**config.mk**
```make
export PLATFORM = ihp-sg13g2
export DESIGN_NAME = booth_mult32_seq
export DESIGN_NICKNAME = d
export VERILOG_FILES = /design/src/rtl/booth_mult32_seq.sv
export SDC_FILE = /design/constraint.sdc
export NUM_CORES = 1
export LEC_CHECK = 0
export ABC_AREA = 1
export BUFFER_PORTS_ARGS = -buffer_cell sg13g2_buf_2
export CORE_AREA = 24 24 189 192
export DETAILED_ROUTE_END_ITERATION = 6
export DIE_AREA = 0 0 213 216
export GPL_TIMING_DRIVEN = 1
export PLACE_DENSITY = 0.92
export REMOVE_ABC_BUFFERS = 1
export SETUP_SLACK_MARGIN = 0.02
export SYNTH_ARGS = -nofsm -noshare
export SYNTH_HDL_FRONTEND = slang
export SYNTH_SLANG_ARGS = --single-unit
export TNS_END_PERCENT = 5
```
**constraint.sdc**
```tcl
create_clock -name clock -period 4.9 [get_ports clock]
set_input_delay 0.245 -clock clock [delete_from_list [all_inputs] [get_ports clock]]
set_output_delay 0.245 -clock clock [all_outputs]
set_load 0.05 [all_outputs]
```
**src/rtl/booth_mult32_seq.sv**
```systemverilog
// Sequential signed NxN radix-4 Booth multiplier, N/2 iteration cycles.
// start/busy/done handshake; product held until the next accepted start.
module booth_mult32_seq #(
    parameter int N = 32
) (
    input  logic             clock,
    input  logic             clear,
    input  logic             start,
    input  logic [N-1:0]     multiplicand,
    input  logic [N-1:0]     multiplier,
    output logic             busy,
    output logic             done,
    output logic [2*N-1:0]   product
);

    localparam int CW = (N > 2) ? $clog2(N / 2) : 1;
    localparam logic [CW-1:0] LAST = CW'(N / 2 - 1);

    typedef enum logic [1:0] {
        S_IDLE,
        S_RUN,
        S_DONE
    } state_t;

    state_t state, state_n;

    logic [N+1:0]  mx;
    logic [N+1:0]  a;
    logic [N-1:0]  qr;
    logic          qm1;
    logic [CW-1:0] cnt;

    logic [N+1:0]  term;
    logic [N+1:0]  sum;
    logic [N+1:0]  a_n;
    logic [N-1:0]  qr_n;

    always_ff @(posedge clock or posedge clear) begin
        if (clear) begin
            state <= S_IDLE;
        end else begin
            state <= state_n;
        end
    end

    always_comb begin
        state_n = state;
        busy    = 1'b0;
        done    = 1'b0;
        case (state)
            S_IDLE: begin
                if (start) begin
                    state_n = S_RUN;
                end
            end
            S_RUN: begin
                busy = 1'b1;
                if (cnt == LAST) begin
                    state_n = S_DONE;
                end
            end
            S_DONE: begin
                done    = 1'b1;
                state_n = S_IDLE;
            end
            default: state_n = S_IDLE;
        endcase
    end

    // Two guard bits keep the +/-2M term and the running sum exact.
    always_comb begin
        term = '0;
        case ({qr[1:0], qm1})
            3'b001, 3'b010: term = mx;
            3'b011:         term = {mx[N:0], 1'b0};
            3'b100:         term = -{mx[N:0], 1'b0};
            3'b101, 3'b110: term = -mx;
            default:        term = '0;
        endcase
        sum  = a + term;
        a_n  = {{2{sum[N+1]}}, sum[N+1:2]};
        qr_n = {sum[1:0], qr[N-1:2]};
    end

    always_ff @(posedge clock or posedge clear) begin
        if (clear) begin
            mx      <= '0;
            a       <= '0;
            qr      <= '0;
            qm1     <= 1'b0;
            cnt     <= '0;
            product <= '0;
        end else begin
            case (state)
                S_IDLE: begin
                    if (start) begin
                        mx  <= {{2{multiplicand[N-1]}}, multiplicand};
                        a   <= '0;
                        qr  <= multiplier;
                        qm1 <= 1'b0;
                        cnt <= '0;
                    end
                end
                S_RUN: begin
                    a   <= a_n;
                    qr  <= qr_n;
                    qm1 <= qr[1];
                    cnt <= cnt + 1'b1;
                    if (cnt == LAST) begin
                        product <= {a_n[N-1:0], qr_n};
                    end
                end
                default: ;
            endcase
        end
    end

endmodule

```
==> results of run 1 <==
final cells by class:
class / count / area, µm² / area share, %
flip-flops and latches: 167 / 8181 / 41.48
multi-input cells: 752 / 7268 / 36.85
repair buffers: 223 / 1858 / 9.420
clock buffers: 49 / 1504 / 7.627
inverters: 158 / 872.7 / 4.425
clock inverters: 7 / 38.10 / 0.1932
path summary, 6_finish.rpt:
kind | start | end | slack, ns | cells past startpoint
worst min-delay path | multiplicand[6] | mx[6] | 0.05 | 3
worst max register to register | mx[0] | a[29] | 1.01 | 38
worst min register to register | product[61] | product[61] | 0.29 | 2
min in group asynchronous | clear | qr[15] | 0.19 | 2
max in group asynchronous | clear | a[11] | 3.35 | 7
worst max-delay path | mx[0] | a[29] | 1.01 | 38
synth_stat cells:
cell / instances
sg13g2_nand2_1: 195
sg13g2_a21oi_1: 69
sg13g2_o21ai_1: 89
sg13g2_and2_1: 7
sg13g2_a221oi_1: 6
sg13g2_nor2_2: 14
sg13g2_xnor2_1: 31
sg13g2_nor2b_1: 6
sg13g2_inv_1: 151
sg13g2_buf_2: 4
sg13g2_a21o_1: 11
sg13g2_buf_1: 45
sg13g2_nor3_1: 2
sg13g2_nand2_2: 23
sg13g2_a22oi_1: 51
sg13g2_nand4_1: 8
sg13g2_inv_2: 7
sg13g2_buf_8: 1
sg13g2_buf_4: 3
sg13g2_nand3b_1: 8
sg13g2_nor2_1: 84
sg13g2_a21oi_2: 1
sg13g2_or2_1: 3
sg13g2_dfrbpq_1: 167
sg13g2_mux2_1: 47
sg13g2_nor3_2: 3
sg13g2_nand2b_1: 31
sg13g2_xor2_1: 10
sg13g2_nand3_1: 53
logic make-up (layout without fill, tap and decap cells):
logic type / Yosys count / in the layout / synth area share (%)
compound gates: 227 / 227 / 13.30
flops: 167 / 167 / 48.84
simple gates: 437 / 437 / 21.44
xor+xnor: 41 / 41 / 3.553
mux: 47 / 47 / 5.091
buf+inv: 211 / 437 / 7.777
state kept, by name, summed over array words and instances (netlist names):
signal	count
a	32
cnt	4
mx	32
product	64
qm1	1
qr	32
state	2
worst register-to-register path: cells and delay by family (launching register included):
kind | cells | stage delay [ns]
simple gates | 29 | 2.85
buf+inv | 5 | 0.25
compound gates | 2 | 0.24
xor+xnor | 2 | 0.21
flops | 1 | 0.21
metrics by stage:
stage	cell area [µm²]	util, %	worst slack [ns]
after detailed placement	18180	67.94	1.096
after CTS	19720	73.70	1.075
after global routing	19720	73.70	0.6355
final	19720	73.70	1.008
after floorplan	16320	-	1.294
after global placement	18180	67.94	1.321
per-layer routing:
| layer | global-route usage, % | up-vias | part of all wire [%] |
|---|---|---|---|
| Metal5 | 0 | - | 0.23 |
| Metal4 | 0.2056 | 5 | 3.9 |
| Metal3 | 15.61 | 239 | 44 |
| Metal2 | 23.89 | 3715 | 52 |
| Metal1 | - | 4260 | - |
==> impl_results.rst, run 1 <==
.. list-table::
   :header-rows: 1

   * - Metric
     - Value
   * - Total number of yosys warnings
     - 1
   * - Sequential element share of the synthesized area
     - 48.84%
   * - Largest net degree at the start of global routing
     - 17
   * - Number of placed I/O pins
     - 133
   * - Number of hold violations in the final report
     - 0
   * - Die Outline Area
     - 0.04601 mm²
   * - Number of well taps
     - 0
   * - Required time worst endpoint
     - 5.14 ns
   * - Crit end category
     - flop
   * - Clock latency of the later-clocked register in the worst-skew pair
     - 0.37 ns
   * - Number of antenna diodes
     - 0
   * - Number of cells in the design after placement
     - 1,300
   * - CP Data Arrival Time
     - 4.13 ns
   * - Violations in the final reports
     - fanout limit
   * - Wire length of the first global-routing pass
     - 53,630 µm
   * - Fill cell count
     - 1,171
   * - Maximum frequency from static timing analysis
     - 0.2569 GHz
   * - Max Cap Violations
     - 0
   * - Metal2 routed wirelength after detailed routing
     - 17,550 µm
   * - Total Metal4 wirelength after detailed routing
     - 1315 µm
   * - Unrepaired setup endpoints after global routing
     - false
   * - CTS tree
     - done
   * - Crit-path max cell delay
     - 0.23 ns
   * - Count of placed standard cells in the final layout, fillers left out
     - 1,356
   * - Portion of synthesized cell area occupied by the leading cell type
     - 48.84%
   * - Final weighted congestion in routability-driven placement
     - 0.5559
   * - Commonest non-fill, non-tap cells in the layout
     - sg13g2_nand2_1, sg13g2_dfrbpq_1, sg13g2_inv_1
   * - Aggregate global-route resource usage
     - 9.725%
   * - Most area-consuming cells after synthesis
     - sg13g2_dfrbpq_1, sg13g2_nand2_1, sg13g2_mux2_1, sg13g2_inv_1, sg13g2_o21ai_1
   * - Core Rows
     - 43
   * - Hold crit path type
     - in2reg
   * - Critical path class
     - reg2reg
   * - Count of buffers added by post-CTS timing repair for setup
     - 0
   * - Detailed Route Iter0 Violations
     - 537
   * - Number of buffers on the longest clock path
     - 3
   * - Antenna Violating Nets Remaining
     - 0
   * - Most prevalent standard cell on the critical path
     - sg13g2_nor2_2
   * - Commonest non-fill, non-tap cell in the layout
     - sg13g2_nand2_1
   * - Number of buffers created by CTS
     - 49
   * - Post-Syn Area per Cell
     - 14.83 µm²
   * - Actual slew at the worst max-slew pin
     - 0.3519 ns
   * - Post-synth design cell area
     - 0.01675 mm²
   * - Number of cells produced by synthesis
     - 1,130
   * - Largest clock skew in the final design
     - 0.007390 ns
   * - Fin crit period
     - 3.892 ns
   * - FF+latch count, synth
     - 167
   * - Number of remaining DRC errors
     - 0
   * - Remaining global-route overflow
     - 0
   * - Post-CTS Hold Fix Bufs
     - 0
   * - Normalized max-slew margin
     - 85.97%
   * - CP max-delay cell
     - sg13g2_nand4_1
   * - Accumulated negative setup slack
     - 0 ns
   * - Die extent in x
     - 213 µm
   * - Number of buffer and inverter stages on the critical path
     - 5
   * - Number of global-route vias before repair
     - 8,315
   * - Core Footprint
     - 0.02676 mm²
   * - Critical path startpoint category
     - flop
   * - Final setup violation count
     - 0
   * - Highest net fanout along the worst path
     - 4
   * - Floorplan die height
     - 216 µm
   * - Port-buffer cells
     - 132
   * - Portion of the clock cycle consumed by the worst path in the final layout
     - 79.43%
   * - Clock slew at reported path FFs
     - 0.03 ns
   * - Vias after detailed routing
     - 8,219
   * - Starting Density
     - 62.60%
   * - Run status
     - finished, violations left
   * - Root buffer selected by CTS
     - sg13g2_buf_8
   * - Total wirelength of the detailed-routed design
     - 34,070 µm
   * - Metal3 wire len
     - 15,130 µm
   * - Number of distinct standard cells referenced by the synthesized netlist
     - 29
   * - Count of clock tree sinks
     - 167
   * - Final-layout worst hold slack
     - 0.05297 ns
   * - Number of antenna violations at the first check in global routing
     - 0
   * - Fraction of final layout cells with drive strength greater than 1
     - 16.89%
   * - Mean routed wirelength per cell
     - 25.13 µm
   * - Level count of the clock H-tree
     - 5
   * - Cell type group with the largest total delay on the critical path
     - simple AND/OR/NAND/NOR gates
   * - Number of iterations in the first detailed-routing pass
     - 4
   * - Half-perimeter wire length after detailed placement
     - 26,440 µm
   * - Count of pins over their slew limit
     - 0
   * - Number of max-fanout violations in the final report
     - 1
   * - Leading area contributor after synthesis
     - sg13g2_dfrbpq_1
   * - Final Net Count
     - 1,418
   * - Layout area overhead
     - 17.73%
   * - Avg Vias per Cell
     - 6.061
   * - CTS resizes
     - 0
Power of run 1 is not shown: default switching activity piles up to over one toggle a cycle in this logic, so the estimate is an artifact.
==> run 2: changes to the inputs <==
Settings changed: CORE_AREA 24 24 189 192 to 24 24 195 198, DIE_AREA 0 0 213 216 to 0 0 219 222, PLACE_DENSITY 0.92 to 0.87.
Clock period 4.9 ns to 3.78 ns, I/O delays scaled along.
==> run 2 against run 1 <==
  * The run still ends with fanout limit unresolved
  * First-iteration DRC count is 20% lower
  * Utilization is 3.6 points lower
  * Sequential cell count stayed put
  * Wire length is 3.9% higher
  * Global-route usage is 0.22 points lower
==> impl_results.rst, run 2 (synthesized netlist as in run 1, its figures left out) <==
.. list-table::
   :header-rows: 1

   * - Metric
     - Value
   * - Run status
     - finished, violations left
   * - Violations in the final reports
     - fanout limit
   * - Core Footprint
     - 0.02907 mm²
   * - Half-perimeter wire length after detailed placement
     - 26,460 µm
   * - Largest clock skew in the final design
     - 0.01925 ns
   * - Commonest non-fill, non-tap cells in the layout
     - sg13g2_nand2_1, sg13g2_dfrbpq_1, sg13g2_inv_1
   * - Flip-flop count of the largest register, all copies and words added
     - 64
   * - CTS tree
     - done
   * - Number of placed I/O pins
     - 133
   * - Die Outline Area
     - 0.04862 mm²
   * - Final Net Count
     - 1,475
   * - Most prevalent standard cell on the critical path
     - sg13g2_nor2_2
   * - Hold path start
     - multiplicand[7]
   * - Worst min-delay path endpoint
     - mx[7]
   * - Detailed Route Iter0 Violations
     - 431
   * - Floorplan die height
     - 222 µm
   * - Normalized max-slew margin
     - 86.43%
   * - Number of buffers on the longest clock path
     - 3
   * - Die extent in x
     - 219 µm
   * - Required time worst endpoint
     - 4.02 ns
   * - Total Metal4 wirelength after detailed routing
     - 1459 µm
   * - Critical path class
     - reg2reg
   * - Register bank with the most flops
     - product
   * - Antenna Violating Nets Remaining
     - 0
   * - Crit-path max cell delay
     - 0.20 ns
   * - Number of antenna violations at the first check in global routing
     - 0
   * - Fraction of final layout cells with drive strength greater than 1
     - 17.48%
   * - Cells on worst reg2reg path
     - 38
   * - Final-layout worst hold slack
     - 0.01900 ns
   * - Crit end category
     - flop
   * - Final weighted congestion in routability-driven placement
     - 0.5637
   * - Number of remaining DRC errors
     - 0
   * - Number of antenna diodes
     - 0
   * - Clock latency of the later-clocked register in the worst-skew pair
     - 0.38 ns
   * - Mean routed wirelength per cell
     - 25.06 µm
   * - Metal2 routed wirelength after detailed routing
     - 17,990 µm
   * - Vias after detailed routing
     - 8,505
   * - Unrepaired setup endpoints after global routing
     - true
   * - Count of cells along the worst hold path
     - 2
   * - Total wirelength of the detailed-routed design
     - 35,420 µm
   * - Critical path startpoint category
     - flop
   * - Number of max-fanout violations in the final report
     - 1
   * - Layout area overhead
     - 21.62%
   * - Minimum setup slack among reg-to-reg paths
     - 0.07 ns
   * - Commonest non-fill, non-tap cell in the layout
     - sg13g2_nand2_1
   * - Port-buffer cells
     - 132
   * - Aggregate global-route resource usage
     - 9.501%
   * - Core Rows
     - 45
   * - Count of clock tree sinks
     - 167
   * - Sequential cell area in the final layout
     - 0.008188 mm²
   * - Clock slew at reported path FFs
     - 0.03 ns
   * - Area of combinational cells with multiple inputs
     - 0.007310 mm²
   * - Number of hold violations in the final report
     - 0
   * - Critical R2R Capture
     - product[61]
   * - Crit. Startpoint
     - mx[1]
   * - Pre-CTS setup slack
     - 0.07143 ns
   * - Metal3 wire len
     - 15,950 µm
   * - Level count of the clock H-tree
     - 5
   * - CP Data Arrival Time
     - 3.95 ns
   * - Fill cell count
     - 1,280
   * - Largest net degree at the start of global routing
     - 17
   * - Number of buffers created by CTS
     - 49
   * - Number of well taps
     - 0
   * - Smallest setup slack after layout
     - 0.06956 ns
   * - Max layer used
     - Metal5
   * - Fin crit period
     - 3.710 ns
   * - Highest net fanout along the worst path
     - 4
   * - Final setup violation count
     - 0
   * - R2r startpoint
     - mx[1]
   * - Number of iterations in the first detailed-routing pass
     - 6
   * - Remaining global-route overflow
     - 0
   * - Number of global-route vias before repair
     - 8,427
   * - CP max-delay cell
     - sg13g2_dfrbpq_1
   * - Portion of the clock cycle consumed by the worst path in the final layout
     - 98.16%
   * - Root buffer selected by CTS
     - sg13g2_buf_8
   * - Maximum frequency from static timing analysis
     - 0.2695 GHz
   * - Wire length of the first global-routing pass
     - 54,450 µm
   * - Count of pins over their slew limit
     - 0
   * - Max Cap Violations
     - 0
   * - Actual slew at the worst max-slew pin
     - 0.3403 ns
   * - Starting Density
     - 57.63%
   * - Hold crit path type
     - in2reg
   * - Avg Vias per Cell
     - 6.019
run 2: changes by cell type in the layout (fill, tap and decap cells not counted), moves of 4 or more:
| cell | delta |
|---|---|
| sg13g2_dfrbpq_2 | +4 |
| sg13g2_dfrbpq_1 | -4 |
| sg13g2_dlygate4sd3_1 | +20 |
| sg13g2_nand2_2 | +6 |
| sg13g2_buf_1 | +35 |
| sg13g2_nand2_1 | -6 |
run 2: final cells by class:
type	instances	area share, %
multi-input combinational	752	35.88
clock inverter	7	0.1870
timing repair buffer	280	12.06
sequential	167	40.19
clock buffer	49	7.383
inverter	158	4.301
run 2: routing by layer:
metal   GRT usage, %  vias up
Metal5             0        -
Metal2         22.95     3866
Metal4        0.2661        4
Metal3         15.63      262
Metal1             -     4373
run 2: worst max-delay path by stage:
| stage | end | slack, ns | depth (start not counted) |
|---|---|---|---|
| 6_report | product[61] | 0.07 | 38 |
| 5_1_grt | product[61] | -0.23 | 38 |
| 2_1_floorplan | product[32] | 0.17 | 6 |
| 3_3_place_gp | product[61] | 0.34 | 38 |
| 3_5_place_dp | product[61] | 0.07 | 38 |
| 4_1_cts | product[61] | 0.07 | 38 |
run 2: through the flow:
stage                     cell area (µm²)  util, %  cells  setup TNS [ns]
after global routing                20370    70.09   1413          -1.881
after detailed placement            18220    62.67   1305               0
after global placement              18220    62.67   1305               0
after CTS                           20040    68.96   1379               0
after floorplan                     16320        -   1077               0
final                               20370    70.09   1413               0
run 2: what timing repair did:
item,in CTS,in global routing
setup buffers,1,31
setup endpoints to repair,1,14
endpoints found under the hold margin,17,3
pin swaps,0,23
resized for setup,0,18
hold buffers,17,3
run 2: critical path, delay by kind of cell (launching register included):
family / cells / cell delay (ns)
flops: 1 / 0.20
buf+inv: 5 / 0.24
simple gates: 29 / 2.67
xor+xnor: 2 / 0.20
compound gates: 2 / 0.28
Power of run 2 is left out for the same reason.
==> run 3: changes to the inputs <==
Settings changed: CORE_AREA 24 24 195 198 to 24 24 194 197, CTS_BUF_LIST set to sg13g2_buf_4 sg13g2_buf_8, DIE_AREA 0 0 219 222 to 0 0 218 221.
==> run 3 against run 2 <==
  * The run still ends with fanout limit unresolved
  * Setup slack got worse by 0.023 ns
  * Sequential share of layout area increased by 1.2 points
  * Clock skew fell by 0.0079 ns
  * Wire length down 3.0%
  * First-iteration DRC count rose by 13%
  * Die area fell by 0.91%
  * Hold slack better by 0.047 ns
  * Register-to-register slack worse by 0.02 ns
  * Sequential cell count did not move
  * Cell area decreased by 3.0%
==> impl_results.rst, run 3 (synthesized netlist as in run 1, its figures left out) <==
.. list-table::
   :header-rows: 1

   * - Metric
     - Value
   * - Final setup violation count
     - 0
   * - Die extent in x
     - 218 µm
   * - Die Outline Area
     - 0.04818 mm²
   * - Number of iterations in the first detailed-routing pass
     - 4
   * - Required time worst endpoint
     - 3.97 ns
   * - Core Footprint
     - 0.02890 mm²
   * - Total Metal4 wirelength after detailed routing
     - 1539 µm
   * - Wire length of the first global-routing pass
     - 52,890 µm
   * - Hold crit path type
     - in2reg
   * - Clock slew at reported path FFs
     - 0.03 ns
   * - Crit-path max cell delay
     - 0.19 ns
   * - Highest net fanout along the worst path
     - 4
   * - Fraction of final layout cells with drive strength greater than 1
     - 17.92%
   * - Metal3 wire len
     - 15,470 µm
   * - Number of well taps
     - 0
   * - Commonest non-fill, non-tap cells in the layout
     - sg13g2_nand2_1, sg13g2_dfrbpq_1, sg13g2_inv_1
   * - Remaining global-route overflow
     - 0
   * - Level count of the clock H-tree
     - 5
   * - Number of remaining DRC errors
     - 0
   * - Count of pins over their slew limit
     - 0
   * - Metal2 routed wirelength after detailed routing
     - 17,350 µm
   * - Critical path class
     - reg2reg
   * - Total wirelength of the detailed-routed design
     - 34,370 µm
   * - Max Cap Violations
     - 0
   * - Number of buffers created by CTS
     - 49
   * - Normalized max-slew margin
     - 84.08%
   * - Number of antenna diodes
     - 0
   * - Number of hold violations in the final report
     - 0
   * - Final Net Count
     - 1,463
   * - Count of clock tree sinks
     - 167
   * - Final weighted congestion in routability-driven placement
     - 0.5568
   * - Final-layout worst hold slack
     - 0.06553 ns
   * - Crit end category
     - flop
   * - Number of global-route vias before repair
     - 8,222
   * - Unrepaired setup endpoints after global routing
     - true
   * - Number of max-fanout violations in the final report
     - 1
   * - Largest net degree at the start of global routing
     - 17
   * - Core Rows
     - 45
   * - Port-buffer cells
     - 132
   * - Number of antenna violations at the first check in global routing
     - 0
   * - CP Data Arrival Time
     - 3.92 ns
   * - Run status
     - finished, violations left
   * - Aggregate global-route resource usage
     - 9.296%
   * - Fin crit period
     - 3.734 ns
   * - Detailed Route Iter0 Violations
     - 486
   * - Maximum frequency from static timing analysis
     - 0.2678 GHz
   * - Post-CTS Hold Fix Bufs
     - 0
   * - Flip-flop count of the largest register, all copies and words added
     - 64
   * - Floorplan die height
     - 221 µm
   * - Mean routed wirelength per cell
     - 24.53 µm
   * - CTS tree
     - done
   * - Vias after detailed routing
     - 8,403
   * - Antenna Violating Nets Remaining
     - 0
   * - Largest clock skew in the final design
     - 0.01137 ns
   * - Avg Vias per Cell
     - 5.998
   * - Most prevalent standard cell on the critical path
     - sg13g2_nor2_2
   * - Clock latency of the later-clocked register in the worst-skew pair
     - 0.31 ns
   * - Layout area overhead
     - 18.02%
   * - Number of placed I/O pins
     - 133
   * - Number of buffers on the longest clock path
     - 3
   * - Starting Density
     - 57.96%
   * - Fill cell count
     - 1,362
   * - Register bank with the most flops
     - product
   * - CP max-delay cell
     - sg13g2_dfrbpq_2
   * - Portion of the clock cycle consumed by the worst path in the final layout
     - 98.78%
   * - Half-perimeter wire length after detailed placement
     - 26,420 µm
   * - Root buffer selected by CTS
     - sg13g2_buf_8
   * - Actual slew at the worst max-slew pin
     - 0.3993 ns
   * - Violations in the final reports
     - fanout limit
   * - Commonest non-fill, non-tap cell in the layout
     - sg13g2_nand2_1
   * - Critical path startpoint category
     - flop
## run 3: cell types whose count changed in the layout (fill, tap and decap cells not counted), sizes merged
cell	previous run	this run
dlygate4sd3	20	0
buf	309	317
## run 3: per-layer routing
layer	up-vias	share of wire, %	global-route usage, %
Metal1	4345	-	-
Metal2	3770	50	23.00
Metal3	286	45	14.99
Metal4	2	4.5	0.1109
Metal5	-	0.0087	0
## run 3: through the flow
stage / TNS [ns] / worst slack, ns / instances / cell area, µm² / utilization [%]
after floorplan: 0 / 0.1735 / 1077 / 16320 / -
after global placement: 0 / 0.3405 / 1304 / 18210 / 63.01
after detailed placement: 0 / 0.02120 / 1304 / 18210 / 63.01
after CTS: 0 / 0.02833 / 1360 / 19410 / 67.14
after global routing: -1.503 / -0.2052 / 1401 / 19770 / 68.41
final: 0 / 0.04621 / 1401 / 19770 / 68.41
## run 3: area by class of cell
type	count	area (µm²)	share of cell area, %
clock buffer	49	1156	5.846
clock inverter	7	38.10	0.1927
inverter	158	874.5	4.423
multi-input combinational	752	7316	37.00
sequential	167	8187	41.41
timing repair buffer	268	2201	11.13
## run 3: final timing paths
| kind | startpoint | endpoint | slack (ns) | cells after the start |
|---|---|---|---|---|
| setup / recovery | mx[1] | a[32] | 0.05 | 41 |
| hold / removal | multiplicand[28] | mx[28] | 0.07 | 3 |
| setup reg to reg | mx[1] | a[32] | 0.05 | 41 |
| hold reg to reg | product[34] | product[34] | 0.28 | 2 |
| max in group asynchronous | clear | product[44] | 2.52 | 6 |
| min in group asynchronous | clear | qr[8] | 0.24 | 2 |
## run 3: timing repair
action                                  4_1_cts  5_1_grt
setup buffers                                 0       41
endpoints found under the setup margin        0       14
gates resized for setup                       0       18
## run 3: worst max-delay path: cells and delay by family, from the launching register on
family	cells	cell delay [ns]
buffers and inverters	6	0.36
xor gates and xnor gates	1	0.09
and+or+nand+nor	33	2.83
DFF	1	0.19
AOI/OAI and AO/OA	1	0.17
Power of run 3 is left out for the same reason.
